$ cat src/rtl/debounce_pkg.sv
// rtl/debounce_pkg.sv - shared FSM encoding and constants for the debounce input stage
package debounce_pkg;

  localparam int SYNC_STAGES = 2;

  typedef enum logic [1:0] {
    IDLE_LOW  = 2'b00,
    WAIT_HIGH = 2'b01,
    IDLE_HIGH = 2'b10,
    WAIT_LOW  = 2'b11
  } state_t;

  // Accepted output level associated with a state.
  function automatic logic level_of(input state_t s);
    return (s == IDLE_HIGH) || (s == WAIT_LOW);
  endfunction

  function automatic logic busy_of(input state_t s);
    return (s == WAIT_HIGH) || (s == WAIT_LOW);
  endfunction

endpackage

$ cat src/rtl/sync_2ff.sv
// rtl/sync_2ff.sv - two-flop level synchronizer for asynchronous inputs
module sync_2ff (
  input  logic clk,
  input  logic rst_n,
  input  logic d,
  output logic q
);

  logic s1;
  logic s2;

  always_ff @(posedge clk or negedge rst_n) begin
    if (!rst_n) begin
      s1 <= 1'b0;
      s2 <= 1'b0;
    end else begin
      s1 <= d;
      s2 <= s1;
    end
  end

  assign q = s2;

endmodule

$ cat src/rtl/debounce_sync.sv
// rtl/debounce_sync.sv - synchronizing debouncer with qualified level and edge strobes
// Optional edge strobes compiled in by DEBOUNCE_EDGE_PULSE_EN.
module debounce_sync
  import debounce_pkg::*;
#(
  parameter int STABLE_CYCLES = 1000
) (
  input  logic clk,
  input  logic rst_n,
  input  logic din,
  output logic dout,
  output logic busy,
  output logic rise_pulse,
  output logic fall_pulse
);

  localparam int                CNT_W    = $clog2(STABLE_CYCLES + 1);
  localparam logic [CNT_W-1:0]  CNT_ONE  = CNT_W'(1);
  localparam logic [CNT_W-1:0]  CNT_LAST = CNT_W'(STABLE_CYCLES - 1);
  localparam bit                ONE_SHOT = (STABLE_CYCLES == 1);

  logic             s2;
  state_t           state;
  state_t           state_nx;
  logic [CNT_W-1:0] cnt;
  logic [CNT_W-1:0] cnt_nx;

  sync_2ff u_sync (
    .clk   (clk),
    .rst_n (rst_n),
    .d     (din),
    .q     (s2)
  );

  always_comb begin
    state_nx = state;
    cnt_nx   = cnt;
    case (state)
      IDLE_LOW: if (s2) begin
        cnt_nx   = CNT_ONE;
        state_nx = ONE_SHOT ? IDLE_HIGH : WAIT_HIGH;
      end
      WAIT_HIGH: if (!s2) begin
        state_nx = IDLE_LOW;
        cnt_nx   = '0;
      end else if (cnt == CNT_LAST) begin
        state_nx = IDLE_HIGH;
        cnt_nx   = '0;
      end else begin
        cnt_nx   = cnt + 1'b1;
      end
      IDLE_HIGH: if (!s2) begin
        cnt_nx   = CNT_ONE;
        state_nx = ONE_SHOT ? IDLE_LOW : WAIT_LOW;
      end
      WAIT_LOW: if (s2) begin
        state_nx = IDLE_HIGH;
        cnt_nx   = '0;
      end else if (cnt == CNT_LAST) begin
        state_nx = IDLE_LOW;
        cnt_nx   = '0;
      end else begin
        cnt_nx   = cnt + 1'b1;
      end
      default: begin
        state_nx = IDLE_LOW;
        cnt_nx   = '0;
      end
    endcase
  end

  // Outputs are registered from the next state so they switch on the same edge as the FSM.
  always_ff @(posedge clk or negedge rst_n) begin
    if (!rst_n) begin
      state <= IDLE_LOW;
      cnt   <= '0;
      dout  <= 1'b0;
      busy  <= 1'b0;
    end else begin
      state <= state_nx;
      cnt   <= cnt_nx;
      dout  <= level_of(state_nx);
      busy  <= busy_of(state_nx);
    end
  end

`ifdef DEBOUNCE_EDGE_PULSE_EN
  always_ff @(posedge clk or negedge rst_n) begin
    if (!rst_n) begin
      rise_pulse <= 1'b0;
      fall_pulse <= 1'b0;
    end else begin
      rise_pulse <= !dout && level_of(state_nx);
      fall_pulse <= dout && !level_of(state_nx);
    end
  end
`else
  assign rise_pulse = 1'b0;
  assign fall_pulse = 1'b0;
`endif

endmodule

$ cat config.mk
export PLATFORM = asap7
export DESIGN_NAME = debounce_sync
export DESIGN_NICKNAME = d
export VERILOG_FILES = /design/src/rtl/debounce_pkg.sv /design/src/rtl/sync_2ff.sv /design/src/rtl/debounce_sync.sv
export SDC_FILE = /design/constraint.sdc
export NUM_CORES = 1
export LEC_CHECK = 0
export ABC_CLOCK_PERIOD_IN_PS = 460
export BUFFER_PORTS_ARGS = -buffer_cell BUFx2_ASAP7_75t_R
export CAP_MARGIN = 5
export CELL_PAD_IN_SITES_DETAIL_PLACEMENT = 1
export CELL_PAD_IN_SITES_GLOBAL_PLACEMENT = 1
export CORE_MARGIN = 0.75
export CORE_UTILIZATION = 50
export CORNER = TC
export CTS_CLUSTER_SIZE = 25
export DETAILED_ROUTE_END_ITERATION = 16
export PLACE_DENSITY_LB_ADDON = 0.1
export SLEW_MARGIN = 10
export SYNTH_ARGS = -nofsm -noshare
export SYNTH_HDL_FRONTEND = slang
export SYNTH_SLANG_ARGS = --single-unit
$ cat constraint.sdc
# times in ps, capacitances in fF
create_clock -name clk -period 460 [get_ports clk]
set_input_delay 69 -clock clk [delete_from_list [all_inputs] [get_ports clk]]
set_output_delay 69 -clock clk [all_outputs]
set_load 2 [all_outputs]
==> flow_metrics.tcl, run 1 <==
set metrics [dict create \
    cts_buffer_depth 2 \
    ys_seq_area_frac 0.449 \
    nNetsFinal 104 \
    vias 767 \
    timing.fmax_mhz 3470 \
    criticalPathCategory "register to register" \
    final.period_utilization 0.627 \
    tns_ps 0 \
    pre_cts_ws_ps 177 \
    rows 17 \
    cp-end-kind "register" \
    gp_congestion 0.497 \
    yosysMostFrequentCell "DFFASRHQNx1" \
    clock_sinks 14 \
    yosysUniqueCellTypes 28 \
    fp.dieH_um 6.36 \
    timing.final.ws_setup_ps 172 \
    drive_above_1_share 0.232 \
    drt_iter0_markers 13 \
    cts_max_level 1 \
    ys_warn_count 1 \
    hp-start "din" \
    status "complete, no violations" \
    whs_path_depth 1 \
    insertion_delay_ps 41 \
    timing.rr.start "cnt[1]" \
    numCtsBuffers 3 \
    yosys-top-cells-count "14 x DFFASRHQNx1, 13 x INVx1, 8 x AO21x1, 8 x NOR2x1, 4 x AND3x1" \
    synth_area_leaders "DFFASRHQNx1 45%, AO21x1 5.9%, NOR2x1 5.9%, INVx1 4.8%, AO31x2 3.9%" \
    wirelength_um 214 \
    coreArea_sq_um 22.1 \
    setup.worst_path.start_class "register" \
    cts_setup_buffers 0 \
    cts_resized 0 \
    hold_path_end "u_sync.s1" \
    synth_top_area_cell "DFFASRHQNx1" \
    die_x_um 6.36 \
    cp_max_fo 8 \
    grt_pass1_wl_um 364 \
    finClkSkew_ps 2.49 \
    maxCapViolations 0 \
    clkTransAtPathRegs_ps 24 \
    grt_pass1_vias 822 \
    slew_violations 0 \
    worstMarginPinSlew_ps 108 \
    first_pass_iters 2 \
    synth_top_flop_cell "DFFASRHQNx1" \
    antennaDiodeCount 0 \
    hold_class "primary input to register" \
    cts_tree "done" \
    required_ps 497 \
    cts_hold_buf 0 \
    detail-route-antenna-nets 0 \
    leakagePower_nw 8.30 \
    vdd_drop_max_mv 1.24 \
    drt-m2-wl_um 76 \
    port_buffers 4 \
    rrSetupSlack_ps 172 \
    synth_cells 82 \
    hpwl_um 166 \
    syn_area_sq_um 11.8 \
    cts_root_buffer "BUFx2" \
    ff2ff_path_depth 4 \
    max_slew_margin 0.662 \
    start_util 0.536 \
    power-per-cell-area_mw_per_mm2 3780 \
    drc_errors 0 \
    setup_violations 0 \
    crit_arrival_ps 325 \
    pin_count 7 \
    reg2reg_to "cnt[6]" \
    wl_m3_um 122 \
    hold_violations 0 \
    fin_crit_ps 288 \
    grt_max_degree 16 \
    wl_per_cell_um 1.61 \
    ys_ff_latch 14 \
    die_area_sq_um 40.5 \
    syn_avg_cell_area_sq_um 0.144 \
    synth_top_area_share 0.449 \
    area_delta_synth_final_pct 14.2 \
    grt_remaining_overflow 0 \
    rsz0062_at_grt "no" \
    ys_async_sr_fraction 1.00 \
    via_per_inst 5.77 \
    gr-usage-all-layers 0.0732 \
    wl_m4_um 10 \
]
## power by group
group	internal [W]	switching [W]	total, W	leakage, nW
clock network	0.00000676	0.0000107	0.0000175	0.205
logic	0.00000311	0.00000490	0.00000802	5.97
registers	0.0000237	0.00000179	0.0000255	2.13
## stage by stage
step | power [W] | util | std cells | area, sq um | hold slack (ps)
floorplan | 0.0000327 | - | 96 | 12.4 | 46.6
global placement | 0.0000337 | 0.602 | 130 | 13.3 | 47.6
detailed placement | 0.0000340 | 0.602 | 130 | 13.3 | 50.7
CTS | 0.0000512 | 0.612 | 133 | 13.5 | 24.9
global route | 0.0000536 | 0.612 | 133 | 13.5 | 21.3
finish | 0.0000510 | 0.612 | 133 | 13.5 | 25.7
## per-layer routing
layer  vias up  track usage  part of all wire
M7           -            0                 0
M6           0            0                 0
M5           0       0.0309             0.023
M4           6       0.0226             0.047
M3          24        0.167              0.57
M2         440        0.134              0.36
M1         297            -                 -
## how the worst max path moves through the flow
stage / slack [ps] / from / depth (start not counted) / to
CTS: 172 / cnt[1] / 4 / cnt[6]
global placement: 181 / cnt[1] / 4 / cnt[6]
global route: 165 / cnt[1] / 4 / cnt[5]
detailed placement: 177 / cnt[1] / 4 / dout
finish: 172 / cnt[1] / 4 / cnt[6]
floorplan: 201 / cnt[1] / 5 / dout
## final cells by class
class                      count  area, sq um
clock buffer                   3        0.219
fill                         171         8.56
multi-input combinational     49         5.42
inverter                      13        0.569
sequential                    14         5.31
tap                           34        0.991
timing repair buffer           4        0.292
tie                           16        0.700
## layout by cell type (no fill, tap or decap)
master,Yosys,final
DFFASRHQNx1,14,14
TIEHIx1,1,14
INVx1,13,13
NOR2x1,8,8
AO21x1,8,8
BUFx2,2,7
AND3x1,4,4
OR2x2,3,3
AND4x1,3,3
OA21x2,3,3
OR3x1,2,2
AO31x2,2,2
NOR3x1,2,2
AO221x2,2,2
TIELOx1,1,2
XNOR2x2,1,1
OR3x2,1,1
OR5x1,1,1
AND2x6,1,1
AND4x2,1,1
AND5x1,1,1
AND2x4,1,1
OR4x1,1,1
AO22x1,1,1
AOI21x1,1,1
AND2x2,1,1
AO221x1,1,1
## state kept, by name, summed over array words and instances, names as in the netlist
name,count
state,1
cnt,10
u_sync.q,1
u_sync.s1,1
dout,1
## worst max-delay path, cell delays in order (launching register included)
cell	delay, ps
DFFASRHQNx1	80
OR3x2	55
OR5x1	79
AND2x4	35
AO221x2	33
## logic make-up after synthesis
kind of cell,share of synthesized area
xor+xnor,0.0136
other cells,0.00740
simple gates,0.260
compound gates,0.185
buf+inv,0.0851
flops,0.449
Power figures use the tool's default switching activity.
==> run 2: changes to the inputs <==
--- a/config.mk
+++ b/config.mk
@@ -5,13 +5,13 @@
 export SDC_FILE = /design/constraint.sdc
 export NUM_CORES = 1
 export LEC_CHECK = 0
-export ABC_CLOCK_PERIOD_IN_PS = 460
+export ABC_CLOCK_PERIOD_IN_PS = 280
 export BUFFER_PORTS_ARGS = -buffer_cell BUFx2_ASAP7_75t_R
 export CAP_MARGIN = 5
 export CELL_PAD_IN_SITES_DETAIL_PLACEMENT = 1
 export CELL_PAD_IN_SITES_GLOBAL_PLACEMENT = 1
 export CORE_MARGIN = 0.75
-export CORE_UTILIZATION = 50
+export CORE_UTILIZATION = 47
 export CORNER = TC
 export CTS_CLUSTER_SIZE = 25
 export DETAILED_ROUTE_END_ITERATION = 16
==> constraint.sdc (replaced) <==
# times in ps, capacitances in fF
create_clock -name clk -period 280 [get_ports clk]
set_input_delay 42 -clock clk [delete_from_list [all_inputs] [get_ports clk]]
set_output_delay 42 -clock clk [all_outputs]
set_load 2 [all_outputs]
==> run 2 against run 1 <==
  * Cell area increased by 8.6%
  * Clock power increased by 140%
  * Non-clock buffer count rose by 11
  * Count of clock-buffer cells in the layout grew 1
  * Via count grew 6.6%
  * Largest power group is now clock
==> flow_metrics.tcl, run 2 (same netlist as run 1, synthesis figures left out) <==
set metrics [dict create \
    rsz0062_at_grt "no" \
    timing.final.ws_setup_ps 20.6 \
    hold_class "primary input to register" \
    setup_violations 0 \
    grt_max_degree 15 \
    whs_path_depth 2 \
    insertion_delay_ps 43 \
    power-per-cell-area_mw_per_mm2 6870 \
    hold_violations 0 \
    max_slew_margin 0.777 \
    antennaDiodeCount 0 \
    gp_congestion 0.501 \
    cts_max_level 1 \
    criticalPathCategory "register to register" \
    vdd_drop_max_mv 2.50 \
    cts_hold_buf 2 \
    fp.dieH_um 6.52 \
    rows 18 \
    largest_reg_flops 10 \
    timing.fmax_mhz 3850 \
    tns_ps 0 \
    mostFrequentLayoutCells "14 x DFFASRHQNx1, 14 x TIEHIx1, 13 x INVx1" \
    cts_tree "done" \
    cts_resized 0 \
    via_per_inst 5.56 \
    gr-usage-all-layers 0.0706 \
    drive_above_1_share 0.315 \
    nNetsFinal 115 \
    area_delta_synth_final_pct 24.0 \
    status "complete, no violations" \
    setup.worst_path.start_class "register" \
    numCtsBuffers 3 \
    pin_count 7 \
    wl_per_cell_um 1.46 \
    detail-route-antenna-nets 0 \
    ff2ff_path_depth 4 \
    maxCapViolations 0 \
    vias 818 \
    cts_setup_buffers 0 \
    pre_cts_ws_ps 22.5 \
    drc_errors 0 \
    leakagePower_nw 10.1 \
    clkTransAtPathRegs_ps 27 \
    cp-end-kind "register" \
    grt_remaining_overflow 0 \
    grt_pass1_wl_um 367 \
    die_area_sq_um 42.4 \
    fin_crit_ps 259 \
    final.period_utilization 0.927 \
    clock_sinks 14 \
    top_register "cnt" \
    cts_buffer_depth 2 \
    port_buffers 4 \
    cp_max_fo 8 \
    first_pass_iters 4 \
    cts_root_buffer "BUFx2" \
    worstMarginPinSlew_ps 71.4 \
    hpwl_um 158 \
    required_ps 321 \
    crit_arrival_ps 301 \
    post-route-util 0.607 \
    die_x_um 6.52 \
    drt_iter0_markers 36 \
    wirelength_um 214 \
    grt_pass1_vias 867 \
    coreArea_sq_um 24.1 \
    finClkSkew_ps 3.04 \
    slew_violations 0 \
    start_util 0.490 \
]
run 2: cell types whose count changed in the layout (fill, tap and decap cells not counted):
cell | before | now
BUFx3 | 0 | 9
BUFx2 | 7 | 9
BUFx8 | 0 | 1
run 2: routing by layer:
metal	vias up	GRT usage	wire length [um]
M1	320	-	-
M2	462	0.143	83
M3	26	0.153	115
M4	10	0.0141	9
M5	0	0.0345	6
M6	0	0	0
M7	-	0	0
run 2: path summary, 6_finish.rpt:
check	startpoint	to	slack, ps
hold reg to reg	u_sync.s1	u_sync.q	47
setup / recovery	cnt[6]	cnt[6]	21
max in group asynchronous	rst_n	cnt[5]	247
setup reg to reg	cnt[6]	cnt[6]	21
min in group asynchronous	rst_n	u_sync.s1	14
hold / removal	din	u_sync.s1	13
run 2: area by class of cell:
class	count	area, sq um
sequential	14	5.31
inverter	13	0.569
timing repair buffer	15	1.22
clock buffer	4	0.394
fill	181	9.48
multi-input combinational	49	5.42
tap	36	1.05
tie	16	0.700
run 2: per-stage QoR:
step	total power (W)	area [sq um]	hold WS, ps	cells
CTS	0.000101	14.7	12.4	147
global route	0.000105	14.7	11.4	147
detailed placement	0.0000587	14.1	47.5	141
floorplan	0.0000538	12.4	20.8	96
finish	0.000101	14.7	12.8	147
global placement	0.0000583	14.1	46.7	141
run 2: critical path, stage by stage, from the launching register on:
cell,delay (ps)
DFFASRHQNx1,66
OR3x1,44
OR5x1,79
AND2x4,35
AO221x2,33
run 2: report_power, final:
group          internal, W  switching, W  total (W)  leakage [nW]
combinational   0.00000779     0.0000102  0.0000180          7.54
clock            0.0000229     0.0000198  0.0000428         0.443
sequential       0.0000389    0.00000117  0.0000401          2.13
==> run 3: changes to the inputs <==
--- a/config.mk
+++ b/config.mk
@@ -15,7 +15,7 @@
 export CORNER = TC
 export CTS_CLUSTER_SIZE = 25
 export DETAILED_ROUTE_END_ITERATION = 16
-export PLACE_DENSITY_LB_ADDON = 0.1
+export PLACE_DENSITY = 0.87
 export SLEW_MARGIN = 10
 export SYNTH_ARGS = -nofsm -noshare
 export SYNTH_HDL_FRONTEND = slang
==> run 3 against run 2 <==
  * Routed wire length is 6.5% higher
  * Total power hardly changed
  * Count of clock-buffer cells in the layout stayed put
  * Sequential power hardly changed
  * Cell area is 0.20% lower
  * Global-route usage is 0.34 points higher
  * Clock power is 1% lower
==> flow_metrics.tcl, run 3 (same netlist as run 1, synthesis figures left out) <==
set metrics [dict create \
    maxCapViolations 0 \
    cts_tree "done" \
    pin_count 7 \
    wl_m4_um 15 \
    rows 18 \
    pwr-share-seq 0.400 \
    timing.fmax_mhz 3850 \
    gr-usage-all-layers 0.0740 \
    tns_ps 0 \
    setup.worst_path.start_class "register" \
    wl_m3_um 127 \
    fill_cells 183 \
    rsz0062_at_grt "no" \
    grt_max_degree 15 \
    p_clk_frac 0.419 \
    final.period_utilization 0.928 \
    first_pass_iters 2 \
    setup_violations 0 \
    port_buffers 4 \
    cts_resized 0 \
    wl_per_cell_um 1.56 \
    fin_crit_ps 260 \
    detail-route-antenna-nets 0 \
    status "complete, no violations" \
    drt_iter0_markers 25 \
    coreArea_sq_um 24.1 \
    mostFrequentLayoutCells "14 x DFFASRHQNx1, 14 x TIEHIx1, 13 x INVx1" \
    worstMarginPinSlew_ps 74.0 \
    gp_congestion 0.500 \
    die_area_sq_um 42.4 \
    via_per_inst 5.89 \
    cts_root_buffer "BUFx2" \
    drc_errors 0 \
    criticalPathCategory "register to register" \
    clkTransAtPathRegs_ps 27 \
    slew_violations 0 \
    leakagePower_nw 10.1 \
    grt_pass1_vias 809 \
    drive_above_1_share 0.309 \
    grt_pass1_wl_um 379 \
    hpwl_um 172 \
    finClkSkew_ps 3.76 \
    hold_class "primary input to register" \
    switching_share 0.310 \
    grt_remaining_overflow 0 \
    fp.dieH_um 6.52 \
    start_util 0.490 \
    hold_ws_ps 13.6 \
    numCtsBuffers 3 \
    combPwrFrac 0.181 \
    die_x_um 6.52 \
    drt-m2-wl_um 76 \
    cp_max_fo 8 \
    cp-end-kind "register" \
    vdd_drop_max_mv 3.48 \
    hold_violations 0 \
    wirelength_um 228 \
    antennaDiodeCount 0 \
    insertion_delay_ps 43 \
    p_switching_w 0.0000312 \
    intPower_w 0.0000696 \
    nNetsFinal 114 \
    cts_max_level 1 \
    crit_arrival_ps 300 \
    area_delta_synth_final_pct 23.8 \
    power-per-cell-area_mw_per_mm2 6890 \
    max_slew_margin 0.769 \
    top_register "cnt" \
    clock_sinks 14 \
    cts_buffer_depth 2 \
    vias 860 \
    largest_reg_flops 10 \
    required_ps 320 \
]
run 3: final timing paths:
kind | slack, ps | startpoint | cells after the start | endpoint
min in group asynchronous | 14 | rst_n | 2 | state[0]
max reg2reg | 20 | cnt[6] | 4 | cnt[6]
max in group asynchronous | 245 | rst_n | 2 | cnt[7]
min reg2reg | 48 | u_sync.s1 | 1 | u_sync.q
min | 14 | din | 2 | u_sync.s1
max | 20 | cnt[6] | 4 | cnt[6]
run 3: power by group through the flow:
stage                     sequential [W]  clock [W]  combinational, W
after CTS                      0.0000403  0.0000420         0.0000180
after global routing           0.0000404  0.0000444         0.0000193
final                          0.0000403  0.0000423         0.0000183
after detailed placement       0.0000415          0         0.0000175
after floorplan                0.0000426          0         0.0000112
after global placement         0.0000412          0         0.0000170
run 3: cell type report:
type,instances,area (sq um),share of cell area
Multi-Input combinational cell,49,5.42,0.371
Tap cell,36,1.05,0.0717
Clock buffer,4,0.394,0.0269
Sequential cell,14,5.31,0.363
Timing Repair Buffer,14,1.20,0.0817
Inverter,13,0.569,0.0388
Tie cell,16,0.700,0.0478
run 3: critical path: stages, from the launching register on:
cell	delay, ps
DFFASRHQNx1	65
OR3x1	44
OR5x1	79
AND2x4	36
AO221x2	33
run 3: metrics by stage:
step	setup slack [ps]	cell area (sq um)	total power [W]	utilization	std cells
3_5_place_dp	23.9	14.1	0.0000589	0.584	140
5_1_grt	14.7	14.6	0.000104	0.606	146
3_3_place_gp	25.9	14.1	0.0000582	0.584	140
6_report	20.3	14.6	0.000101	0.606	146
4_1_cts	20.5	14.6	0.000100	0.606	146
2_1_floorplan	21.4	12.4	0.0000538	-	96
run 3: metal layers:
layer | share of wire | GRT usage
M2 | 0.33 | 0.150
M5 | 0.031 | 0.0377
M7 | 0 | 0
M4 | 0.066 | 0.0161
M6 | 0 | 0
M3 | 0.56 | 0.157
run 3: timing repair:
item / 4_1_cts / 5_1_grt
setup buffers: 0 / 0
hold buffers: 2 / 0
hold endpoints to repair: 9 / 0
setup endpoints to repair: 0 / 0
